<file path="src/rtl/barrel_pkg.sv">
// barrel_pkg
// Shared definitions for the barrel core memory path:
//   - resp_e          : response tracking states of mem_arbiter
//   - STARVE_LIMIT_DEFAULT : default fetch starvation guard
//   - BWE_*           : common store byte-enable patterns
package barrel_pkg;

    // Which requester (if any) owns the RAM response arriving next cycle.
    // The *_OOR states mark accesses that never touched the RAM and must
    // return zero data.
    typedef enum logic [2:0] {
        RESP_NONE      = 3'd0,
        RESP_FETCH     = 3'd1,
        RESP_LOAD      = 3'd2,
        RESP_LOAD_OOR  = 3'd3,
        RESP_FETCH_OOR = 3'd4
    } resp_e;

    localparam int STARVE_LIMIT_DEFAULT = 4;

    localparam logic [3:0] BWE_WORD    = 4'b1111;
    localparam logic [3:0] BWE_HALF_LO = 4'b0011;
    localparam logic [3:0] BWE_HALF_HI = 4'b1100;

endpackage : barrel_pkg

</file>
<file path="src/rtl/mem_arbiter.sv">
// mem_arbiter
// Shares one single-port ram32 between the instruction-fetch port and the
// load/store port of the barrel core. One access per cycle, data first,
// with a starvation guard that hands the RAM to fetch after STARVE_LIMIT
// consecutive data grants while fetch waits. Read responses (1-cycle RAM
// latency) are steered back to the port that issued them.
//
// Ports:
//   clk, resetn                 clock, asynchronous active-low reset
//   i_req/i_addr -> i_gnt       fetch request / word address / accept
//   i_rvalid, i_rdata           fetch response (data gated by valid)
//   d_req/d_we/d_addr/d_wdata/d_bwe -> d_gnt   data request / accept
//   d_rvalid, d_rdata, d_err    load response, out-of-range error pulse
//   ram_addr/ram_din/ram_bwe/ram_ren -> ram32, ram_dout <- ram32
module mem_arbiter
    import barrel_pkg::*;
#(
    parameter int ADDR_WIDTH   = 12,
    parameter int STARVE_LIMIT = STARVE_LIMIT_DEFAULT
) (
    input  logic                  clk,
    input  logic                  resetn,
    input  logic                  i_req,
    input  logic [31:2]           i_addr,
    output logic                  i_gnt,
    output logic                  i_rvalid,
    output logic [31:0]           i_rdata,
    input  logic                  d_req,
    input  logic                  d_we,
    input  logic [31:2]           d_addr,
    input  logic [31:0]           d_wdata,
    input  logic [3:0]            d_bwe,
    output logic                  d_gnt,
    output logic                  d_rvalid,
    output logic [31:0]           d_rdata,
    output logic                  d_err,
    output logic [ADDR_WIDTH-1:2] ram_addr,
    output logic [31:0]           ram_din,
    output logic [3:0]            ram_bwe,
    output logic                  ram_ren,
    input  logic [31:0]           ram_dout
);

    localparam int              CNT_W   = $clog2(STARVE_LIMIT + 1);
    localparam logic [CNT_W-1:0] CNT_MAX = CNT_W'(STARVE_LIMIT);

    resp_e            resp_reg, resp_next;
    logic [CNT_W-1:0] starve_cnt_reg, starve_cnt_next;
    logic             d_err_reg, d_err_next;

    logic i_oor, d_oor, fetch_turn;

    assign i_oor      = |i_addr[31:ADDR_WIDTH];
    assign d_oor      = |d_addr[31:ADDR_WIDTH];
    assign fetch_turn = (starve_cnt_reg == CNT_MAX);

    // Grants are forced low during reset so nothing reaches the RAM while
    // the response tracker is being cleared.
    assign i_gnt = resetn & i_req & (~d_req | fetch_turn);
    assign d_gnt = resetn & d_req & ~(i_req & fetch_turn);

    // RAM drive: out-of-range accesses are granted but leave the RAM idle.
    always_comb begin
        ram_ren  = 1'b0;
        ram_bwe  = 4'b0000;
        ram_addr = '0;
        ram_din  = 32'h0;
        if (i_gnt && !i_oor) begin
            ram_ren  = 1'b1;
            ram_addr = i_addr[ADDR_WIDTH-1:2];
        end else if (d_gnt && !d_oor) begin
            ram_addr = d_addr[ADDR_WIDTH-1:2];
            if (d_we) begin
                ram_bwe = d_bwe;
                ram_din = d_wdata;
            end else begin
                ram_ren = 1'b1;
            end
        end
    end

    always_comb begin
        resp_next = RESP_NONE;
        if (i_gnt)
            resp_next = i_oor ? RESP_FETCH_OOR : RESP_FETCH;
        else if (d_gnt && !d_we)
            resp_next = d_oor ? RESP_LOAD_OOR : RESP_LOAD;

        d_err_next = d_gnt & d_oor;

        // Counts data grants that happened while fetch was waiting.
        starve_cnt_next = starve_cnt_reg;
        if (i_gnt || !i_req)
            starve_cnt_next = '0;
        else if (d_gnt && starve_cnt_reg != CNT_MAX)
            starve_cnt_next = starve_cnt_reg + 1'b1;
    end

    always_ff @(posedge clk or negedge resetn) begin
        if (!resetn) begin
            resp_reg       <= RESP_NONE;
            starve_cnt_reg <= '0;
            d_err_reg      <= 1'b0;
        end else begin
            resp_reg       <= resp_next;
            starve_cnt_reg <= starve_cnt_next;
            d_err_reg      <= d_err_next;
        end
    end

    assign i_rvalid = (resp_reg == RESP_FETCH) || (resp_reg == RESP_FETCH_OOR);
    assign d_rvalid = (resp_reg == RESP_LOAD)  || (resp_reg == RESP_LOAD_OOR);
    assign i_rdata  = (resp_reg == RESP_FETCH) ? ram_dout : 32'h0;
    assign d_rdata  = (resp_reg == RESP_LOAD)  ? ram_dout : 32'h0;
    assign d_err    = d_err_reg;

endmodule : mem_arbiter

</file>
<file path="config.mk">
export PLATFORM = ihp-sg13g2
export DESIGN_NAME = mem_arbiter
export DESIGN_NICKNAME = d
export VERILOG_FILES = /design/src/rtl/barrel_pkg.sv /design/src/rtl/mem_arbiter.sv
export SDC_FILE = /design/constraint.sdc
export NUM_CORES = 1
export LEC_CHECK = 0
export BUFFER_PORTS_ARGS = -buffer_cell sg13g2_buf_2
export CAP_MARGIN = 5
export CORE_ASPECT_RATIO = 0.7
export CORE_UTILIZATION = 31
export DETAILED_ROUTE_END_ITERATION = 10
export PLACE_DENSITY = 0.8
export SYNTH_ARGS = -nofsm -noshare
export SYNTH_HDL_FRONTEND = slang
export SYNTH_SLANG_ARGS = --single-unit
export TNS_END_PERCENT = 30
</file>
<file path="constraint.sdc">
create_clock -name clk -period 1.4 [get_ports clk]
set_input_delay 0.14 -clock clk [delete_from_list [all_inputs] [get_ports clk]]
set_output_delay 0.14 -clock clk [all_outputs]
set_load 0.01 [all_outputs]
</file>
# --- Word-level counts from Yosys, hierarchy flattened ---
# Cells that the tools add are included.
word_totals:
  rom_bits: 0
  regBits: 7
  out_inout_bits: 116
  ramBits: 0
  inputBits: 133
  latchBits: 0
  n_memories: 0
op_classes:
  n_bitwise: 9
  muxes: 19
  div_mod_pow: 0
  n_lt_le_gt_ge: 0
  mul: 0
  n_addsub: 1
  n_shift: 0
  eq_ne: 6
  reduce_logical: 14
ops:
  columns: ["operator", "n"]
  rows:
  - ["32-bit two-way mux", 5]
  - ["20-bit OR reduction", 2]
  - ["10-bit two-way mux", 2]
  - ["3-bit two-way mux", 4]
  - ["4-bit two-way mux", 3]
  - ["1-bit AND", 6]
  - ["3-bit by 2-bit equality test with 1-bit output (second input constant)", 2]
  - ["3-bit equality test (second input constant)", 2]
  - ["1-bit logical AND", 4]
  - ["1-bit zero test", 4]
  - ["1-bit two-way mux", 4]
  - ["3-bit by 1-bit adder with 3-bit output (second input constant)", 1]
  - ["3-bit by 1-bit equality test with 1-bit output (second input constant)", 1]
  - ["1-bit logical OR", 3]
  - ["3-bit != test (second input constant)", 1]
  - ["2-bit two-way mux", 1]
  - ["1-bit inverter", 2]
  - ["2-bit nonzero test", 1]
  - ["1-bit bitwise OR", 1]

# --- Logic depth before layout (Yosys ltp) ---
# Gate-level depths: netlist of the first run.
logic_depth:
  depth_word: 7
  depth_mapped: 7

# --- Worst setup path after synthesis of the first run ---
# OpenSTA, ideal clock, no wires.
synth_timing:
  path_kind: "input to output"
  startpoint: "input d_addr[25] (netlist name)"
  endpoint: "output ram_din[16]"
  setup_slack_ps: 228
  t_arrival_ps: 1032
  path_stages: 6
  t_required_ps: 1260
  n_path_buf: 2
  path_cell_list: "nor4_1 -> nand4_1 -> nor4_2 -> buf_2 -> buf_2 -> and4_1"
synth_via:
  elab_chain_cells: 5
synth_rtl:
  columns: ["item", "line_no", "rtl"]
  rows:
  - ["start: declaration", "mem_arbiter.sv:30", "input logic [31:2] d_addr,"]
  - ["20-bit OR reduction", "mem_arbiter.sv:54", "assign d_oor = |d_addr[31:ADDR_WIDTH];"]
  - ["1-bit zero test", "mem_arbiter.sv:71", "end else if (d_gnt && !d_oor) begin"]
  - ["1-bit logical AND", "mem_arbiter.sv:71", null]
  - ["32-bit two-way mux", "mem_arbiter.sv:71", null]
  - ["32-bit two-way mux", "mem_arbiter.sv:68", "if (i_gnt && !i_oor) begin"]
  - ["end: declaration", "mem_arbiter.sv:38", "output logic [31:0] ram_din,"]
# Every way passes these cells.

# --- Worst setup path in the final report of the first run ---
layout_timing:
  startpoint: "input d_addr[17] (netlist name)"
  endpoint: "output ram_din[10]"
# The elaborated chain is that of the path after synthesis.

==> results of run 1 <==
==> cell usage after synthesis (all sizes together) <==
library cell	count	area share [%]
nor4	10	5.1
a22oi	1	0.46
o21ai	13	5.0
nor2b	4	1.5
nand3b	2	1.1
dfrbpq	7	15
inv	6	1.4
and2	67	26
xnor2	2	1.2
and4	36	22
a21oi	2	0.77
nand4	3	1.4
nand2b	2	0.77
nand2	12	3.7
nor2	3	0.93
nand3	12	4.6
buf	23	7.3
nor3	3	1.2
or2	2	0.77
==> final timing paths <==
check / end / from / slack (ps)
worst min-delay path: starve_cnt_reg[1]$_DFFE_PN0P_ / i_req / 180
worst max-delay path: ram_din[10] / d_addr[17] / -6
min in group asynchronous: starve_cnt_reg[0]$_DFFE_PN0P_ / resetn / 200
worst min register to register: starve_cnt_reg[1]$_DFFE_PN0P_ / starve_cnt_reg[0]$_DFFE_PN0P_ / 350
max in group asynchronous: d_err$_DFF_PN0_ / resetn / 970
worst max register to register: resp_reg[0]$_DFF_PN0_ / starve_cnt_reg[0]$_DFFE_PN0P_ / 430
==> worst max-delay path, stage by stage <==
cell and delay (ps):
buf_2 60, nor4_2 160, nand4_1 160, nor4_2 190
buf_2 140, buf_1 90, buf_2 80, and4_1 150
buf_2 90
==> per-stage QoR <==
step | utilization [%] | setup slack (ps) | hold WS [ps] | area [sq um]
2_1_floorplan | - | 227.8 | 237.0 | 2348
3_3_place_gp | 67.05 | 54.44 | 338.2 | 4730
3_5_place_dp | 67.05 | 17.84 | 338.9 | 4730
4_1_cts | 67.90 | 4.057 | 175.0 | 4790
5_1_grt | 70.01 | -87.62 | 191.7 | 4939
6_report | 70.01 | -6.384 | 181.5 | 4939
==> cells in the final DEF (no fill, tap or decap) <==
| cell | instances |
|---|---|
| buf_2 | 255 |
| and2_1 | 67 |
| and4_1 | 36 |
| buf_1 | 32 |
| o21ai_1 | 13 |
| nand3_1 | 12 |
| nand2_1 | 12 |
| inv_1 | 6 |
| buf_4 | 6 |
| dfrbpq_1 | 6 |
| nor4_2 | 5 |
| nor4_1 | 5 |
| nor2b_1 | 4 |
| nor3_1 | 3 |
| nor2_1 | 3 |
| nand4_1 | 3 |
| buf_8 | 3 |
| or2_1 | 2 |
| xnor2_1 | 2 |
| nand3b_1 | 2 |
| a21oi_1 | 2 |
| nand2b_2 | 1 |
| inv_2 | 1 |
| nand2b_1 | 1 |
| a22oi_1 | 1 |
| dfrbpq_2 | 1 |
==> layer usage <==
metal,GRT usage [%],up-vias
Metal1,-,1296
Metal2,25.22,1125
Metal3,20.58,36
Metal4,0,0
Metal5,0,-
==> power breakdown <==
group / total (mW) / internal (mW) / switching, mW
sequential: 0.287 / 0.282 / 0.00560
combinational: 0.281 / 0.159 / 0.121
clock: 0.125 / 0.0803 / 0.0449
==> cell type report <==
cell class,instances,area share (%)
Timing Repair Buffer,293,53.86
Multi-Input combinational cell,174,37.47
Sequential cell,7,6.980
Clock buffer,3,0.8817
Inverter,6,0.6980
Clock inverter,1,0.1102
==> cell families (layout without fill, tap and decap cells) <==
logic type,count (synthesis),after routing,synth area share [%]
simple gates,156,156,69.24
buf+inv,29,303,8.655
compound gates,16,16,6.258
flops,7,7,14.61
xor+xnor,2,2,1.236
==> timing repair <==
item,in CTS,in global routing
endpoints found under the setup margin,10,47
pin swaps,0,5
resized for setup,4,21
setup buffers,0,4
==> flow_metrics.tcl, run 1 <==
set metrics [dict create \
    dr_wl_metal4_microns 189 \
    worst_pin_slew_ps 313.3 \
    tap_cells 0 \
    diodes 0 \
    cp-start-kind "input pin" \
    ys_warn_count 1 \
    ys_ff_latch 7 \
    dieArea_sq_mm 0.01499 \
    multi_input_area_sq_mm 0.001851 \
    powerDensity_mw_per_mm2 140.3 \
    cts_root_buf "buf_4" \
    postSynthAreaPerCell_sq_um 11.18 \
    first_pass_iters 4 \
    vias_per_cell 5.076 \
    rsz0062_at_grt "yes" \
    cts.sink_count 7 \
    end_kind "primary output" \
    clk_latency_ps 160 \
    cts_buffer_depth 2 \
    violations "negative setup slack" \
    cp_max_fo 5 \
    slew_headroom_pct 87.50 \
    wirelength_microns 13290 \
    clk_pin_slew_ps 30 \
    grt_pass1_wl_microns 18420 \
    route.layer.metal2.wl_microns 5927 \
    required_ps 1260 \
    setup_viol 2 \
    cts_tree "built" \
    final.setup.tns_ps -12.32 \
    worstSetupPathType "in -> out" \
    dp_cells 476 \
    io_buffers 248 \
    regArea_sq_um 344.7 \
    synth-seq-area-share_pct 14.61 \
    antenna_found_initial 0 \
    fmax_mhz 711.0 \
    final.setup.worst_slack_ps -6.384 \
    overflow 0 \
    outcome "finished, violations left" \
    numCtsBuffers 3 \
    synth_area_sq_mm 0.002348 \
    dr_wl_metal3_microns 7172 \
    areaGrowthSynthToFinish_pct 110.4 \
    rows 18 \
    synth_cell_types 21 \
    ir_drop_v 0.0005208 \
    fp.dieW_microns 139.0 \
    grt_max_degree 9 \
    drive_gt1_share_pct 56.20 \
    initial_core_util_pct 33.28 \
    boundaryPins 249 \
    nFillCells 390 \
    ff2ff_path_depth 7 \
    track_usage_pct 11.30 \
    dp_hpwl_microns 11920 \
    maxUsedRoutingLayer "Metal4" \
    routabilityCongestion 0.6584 \
    p_leak_nw 169.2 \
    die_y_microns 107.8 \
    slew_violations 0 \
    hold_path.class "in -> reg" \
    total_power_uw 693.1 \
    fanout_violations 0 \
    cp.arrival_ps 1270 \
    fin_skew_ps 1.912 \
    avgRoutedWirePerCell_microns 27.46 \
    h-tree-depth 1 \
    drc 0 \
    fin_cells 484 \
    min_period_ps 1406 \
    cts_hold_buffers 0 \
    maxCapViolations 0 \
    min_period_over_period_pct 100.5 \
    hold_viol 0 \
    ant_nets 0 \
    whs_path_depth 3 \
    grt_pass1_vias 2451 \
    syn_nets 343 \
    core_area_sq_mm 0.007054 \
    drt_iter0_markers 103 \
    num_vias 2457 \
    nets 618 \
    postSynthCellCount 210 \
]
(Power assumes the default switching activity.)
==> inputs of run 2 (changes only) <==
GPL_TIMING_DRIVEN = 0   (was default)
==> run 2 against run 1 <==
Effect of this change:
- the flow now finishes without violations
- cell area grew 8.1%
- sequential share of layout area shrank 0.52 points
- non-clock buffer count grew 13
- highest routed layer unchanged
==> flow_metrics.tcl, run 2 (synthesis results as in run 1) <==
set metrics [dict create \
    overflow 0 \
    die_y_microns 107.8 \
    slew_headroom_pct 92.24 \
    io_buffers 247 \
    hold_viol 0 \
    final_common_cell "buf_2" \
    vias_per_cell 5.119 \
    fin_skew_ps 3.459 \
    boundaryPins 249 \
    nets 631 \
    p_leak_nw 158.8 \
    dpl_cell_area_sq_mm 0.004763 \
    first_pass_iters 4 \
    dr_wl_metal4_microns 229 \
    grt_pass1_wl_microns 19360 \
    cp_max_fo 8 \
    fanout_violations 0 \
    whs_ps 182.4 \
    min_period_over_period_pct 99.16 \
    route.layer.metal2.wl_microns 6385 \
    initial_core_util_pct 33.28 \
    cts.sink_count 7 \
    hold_path.class "in -> reg" \
    maxUsedRoutingLayer "Metal4" \
    worstSetupPathType "in -> out" \
    diodes 0 \
    clk_pin_slew_ps 40 \
    cts_tree "built" \
    outcome "complete, no violations" \
    grt_max_degree 9 \
    cts_buffer_depth 2 \
    final_cell_mix "252 x buf_2, 67 x and2_1, 39 x buf_1, 36 x and4_1, 13 x o21ai_1" \
    num_vias 2544 \
    fmax_mhz 720.3 \
    track_usage_pct 12.04 \
    cts_hold_buffers 0 \
    powerDensity_mw_per_mm2 134.7 \
    drc 0 \
    numCtsBuffers 3 \
    fp.dieW_microns 139.0 \
    dp_hpwl_microns 12130 \
    ir_drop_v 0.001935 \
    drive_gt1_share_pct 56.14 \
    min_period_ps 1388 \
    end_kind "primary output" \
    dp_cells 481 \
    rows 18 \
    finalInstanceArea_sq_mm 0.005338 \
    routabilityCongestion 0.6574 \
    cp-start-kind "input pin" \
    tap_cells 0 \
    rsz0062_at_grt "yes" \
    required_ps 1260 \
    ant_nets 0 \
    areaGrowthSynthToFinish_pct 127.4 \
    fin_cells 497 \
    dr_wl_metal3_microns 7405 \
    grt_pass1_vias 2539 \
    antenna_found_initial 0 \
    setup_viol 0 \
    drt_iter0_markers 121 \
    maxCapViolations 0 \
    cp.arrival_ps 1250 \
    h-tree-depth 1 \
    cts_root_buf "buf_4" \
    clk_latency_ps 170 \
    core_area_sq_mm 0.007054 \
    avgRoutedWirePerCell_microns 28.21 \
    dieArea_sq_mm 0.01499 \
    worst_pin_slew_ps 194.7 \
    slew_violations 0 \
    wirelength_microns 14020 \
]
[run 2: cell types whose count changed in the layout (fill, tap and decap cells not counted), sizes merged]
cell,change
buf,+13
[run 2: per-layer routing]
metal | global-route usage [%] | vias up
Metal1 | - | 1319
Metal2 | 27.53 | 1175
Metal3 | 21.47 | 50
Metal4 | 0 | 0
Metal5 | 0 | -
[run 2: power by group]
part	switching, mW	internal [mW]	total, mW
Clock	0.0509	0.0804	0.131
Sequential	0.00584	0.282	0.287
Combinational	0.127	0.174	0.300
[run 2: area by class of cell]
class	count	area, sq um
Inverter	6	34.47
Timing Repair Buffer	284	2803
Sequential cell	7	344.7
Multi-Input combinational cell	174	1856
Clock inverter	1	5.443
Clock buffer	3	43.55
Fill cell	356	1716
Buffer	22	250.4
[run 2: critical path, stage by stage]
cell and delay (ps):
buf_16 60, nor4_2 140, nand4_1 160, nor4_2 170, buf_2 170, buf_8 100, buf_16 70, and4_1 150
buf_2 100
[run 2: through the flow]
step | TNS [ps] | worst slack (ps) | power, mW | utilization (%)
finish | 0 | 11.74 | 0.7191 | 75.67
global route | -1437 | -60.14 | 0.7559 | 75.67
CTS | -32.19 | -13.67 | 0.7059 | 72.40
detailed placement | -4108 | -331.1 | 0.5632 | 67.52
global placement | -466.1 | -63.50 | 0.5437 | 65.05
floorplan | 0 | 227.8 | 0.3681 | -
[run 2: timing repair]
action                                 4_1_cts  5_1_grt
pin swaps                                   11       34
setup buffers                                6        7
endpoints found under the hold margin        0        0
resized for setup                           32       17
setup endpoints to repair                   44       71
[run 2: final timing paths]
check,from,end,slack [ps],cells past startpoint
min in group asynchronous,resetn,starve_cnt_reg[1]$_DFFE_PN0P_,280,2
min,d_req,starve_cnt_reg[1]$_DFFE_PN0P_,180,3
max,d_addr[31],ram_din[1],10,9
max in group asynchronous,resetn,d_err$_DFF_PN0_,1010,2
max reg2reg,starve_cnt_reg[0]$_DFFE_PN0P_,resp_reg[0]$_DFF_PN0_,330,7
min reg2reg,starve_cnt_reg[0]$_DFFE_PN0P_,starve_cnt_reg[1]$_DFFE_PN0P_,360,2
==> inputs of run 3 (changes only) <==
CORE_UTILIZATION = 28   (was 31)
PLACE_DENSITY = 0.76   (was 0.8)
clock period = 1.2 ns   (was 1.4 ns; I/O delays follow)
==> run 3 against run 2 <==
Effect of this change:
- the run now ends with negative setup slack unresolved
- highest routed layer unchanged
- via count rose by 2.3%
- global-route usage is 0.72 points lower
- largest cell class unchanged
- first-iteration DRC count fell by 6.6%
- flip-flop and latch count unchanged
- power rose by 19%
- critical endpoint is now ram_din[25]
- final cell count up 0.60%
- non-clock buffer count up 3
- clock-buffer cell count stayed put
- register-to-register slack worse by 180 ps
==> flow_metrics.tcl, run 3 (synthesis results as in run 1) <==
set metrics [dict create \
    outcome "finished, violations left" \
    violations "negative setup slack" \
    min_from "i_req" \
    ir_drop_v 0.003187 \
    cp.arrival_ps 1220 \
    avgRoutedWirePerCell_microns 28.97 \
    p_leak_nw 201.2 \
    final_cell_mix "255 x buf_2, 67 x and2_1, 36 x and4_1, 33 x buf_1, 13 x o21ai_1" \
    drt_iter0_markers 113 \
    fin_skew_ps 2.105 \
    vias_per_cell 5.204 \
    boundaryPins 249 \
    powerDensity_mw_per_mm2 155.7 \
    grt_pass1_wl_microns 20410 \
    r2r-end "resp_reg[2]$_DFF_PN0_" \
    min_period_over_period_pct 111.4 \
    ff2ff_path_depth 8 \
    routabilityCongestion 0.6688 \
    fin_cells 500 \
    postLayoutCoreUtil_pct 70.09 \
    antenna_found_initial 0 \
    initial_core_util_pct 30.00 \
    cts_hold_buffers 0 \
    min_period_ps 1337 \
    maxUsedRoutingLayer "Metal4" \
    dp_hpwl_microns 12370 \
    die_y_microns 111.6 \
    cts_buffer_depth 2 \
    dr_wl_metal4_microns 387 \
    post-place-ws_ps -499.4 \
    cts_root_buf "buf_4" \
    total_power_uw 853.9 \
    slew_violations 0 \
    worst_pin_slew_ps 171.8 \
    r2r_setup_slack_ps 150 \
    h-tree-depth 1 \
    nets 634 \
    num_vias 2602 \
    diodes 0 \
    dr_wl_metal3_microns 6968 \
    drive_gt1_share_pct 59.20 \
    worstSetupPathType "in -> out" \
    io_buffers 247 \
    clk_latency_ps 160 \
    hold_viol 0 \
    final.setup.worst_slack_ps -136.9 \
    whs_path_depth 3 \
    tap_cells 0 \
    fanout_violations 0 \
    cts_tree "built" \
    drc 0 \
    dieArea_sq_mm 0.01612 \
    fmax_mhz 748.0 \
    ant_nets 0 \
    maxCapViolations 0 \
    core_area_sq_mm 0.007826 \
    r2r_start "starve_cnt_reg[0]$_DFFE_PN0P_" \
    cp_max_fo 8 \
    first_pass_iters 4 \
    cp-start-kind "input pin" \
    final_common_cell "buf_2" \
    min_to "starve_cnt_reg[1]$_DFFE_PN0P_" \
    overflow 0 \
    rows 19 \
    setup_viol 47 \
    areaGrowthSynthToFinish_pct 133.6 \
    wirelength_microns 14490 \
    dp_cells 481 \
    clk_pin_slew_ps 40 \
    cts.sink_count 7 \
    grt_pass1_vias 2613 \
    end_kind "primary output" \
    nFillCells 405 \
    track_usage_pct 11.32 \
    required_ps 1080 \
    route.layer.metal2.wl_microns 7129 \
    slew_headroom_pct 93.15 \
    grt_max_degree 9 \
    numCtsBuffers 3 \
    fp.dieW_microns 144.4 \
    rsz0062_at_grt "yes" \
    hold_path.class "in -> reg" \
]
==> run 3: changes by cell type in the layout (fill, tap and decap cells not counted), sizes merged <==
cell and change:
buf +3
==> run 3: stage by stage <==
stage | hold slack, ps | cell area [sq um] | setup TNS, ps
2_1_floorplan | 217.0 | 2348 | 0
3_3_place_gp | 333.8 | 4589 | -7534
3_5_place_dp | 330.2 | 4763 | -11980
4_1_cts | 160.7 | 5244 | -6916
5_1_grt | 178.5 | 5485 | -9555
6_report | 169.4 | 5485 | -5142
==> run 3: layer usage <==
| metal | global-route usage (%) | vias up |
|---|---|---|
| Metal2 | 27.21 | 1216 |
| Metal3 | 19.16 | 62 |
| Metal4 | 0 | 0 |
| Metal1 | - | 1324 |
| Metal5 | 0 | - |
==> run 3: how the worst max path moves through the flow <==
stage	from	to	slack [ps]	cells past startpoint
2_1_floorplan	d_addr[25]	ram_din[16]	70	6
3_3_place_gp	d_addr[25]	ram_din[24]	-260	8
3_5_place_dp	d_addr[25]	ram_din[25]	-500	10
4_1_cts	d_addr[20]	ram_din[25]	-180	10
5_1_grt	d_addr[31]	ram_din[25]	-230	10
6_report	d_addr[22]	ram_din[25]	-140	10
==> run 3: power breakdown <==
part           switching [mW]  total [mW]  internal [mW]
Sequential            0.00464       0.334          0.329
Clock                  0.0551       0.149         0.0937
Combinational           0.154       0.371          0.217
==> run 3: area by class of cell <==
| cell class | instances | area (sq um) | area share, % |
|---|---|---|---|
| Timing Repair Buffer | 286 | 2879 | 52.50 |
| Clock buffer | 3 | 43.55 | 0.7939 |
| Buffer | 23 | 293.9 | 5.359 |
| Clock inverter | 1 | 5.443 | 0.09924 |
| Multi-Input combinational cell | 174 | 1880 | 34.27 |
| Sequential cell | 7 | 348.4 | 6.351 |
| Inverter | 6 | 34.47 | 0.6285 |
==> run 3: what timing repair did <==
action	CTS	global route
setup buffers	12	3
resized for setup	50	23
endpoints found under the setup margin	100	96
pin swaps	21	38
==> run 3: worst max-delay path, stage by stage <==
cell and delay (ps):
buf_2 60, nor4_2 140, nand4_1 180, nor4_2 150, buf_2 130, buf_8 80, buf_16 70, buf_16 60
and4_1 140, buf_2 90
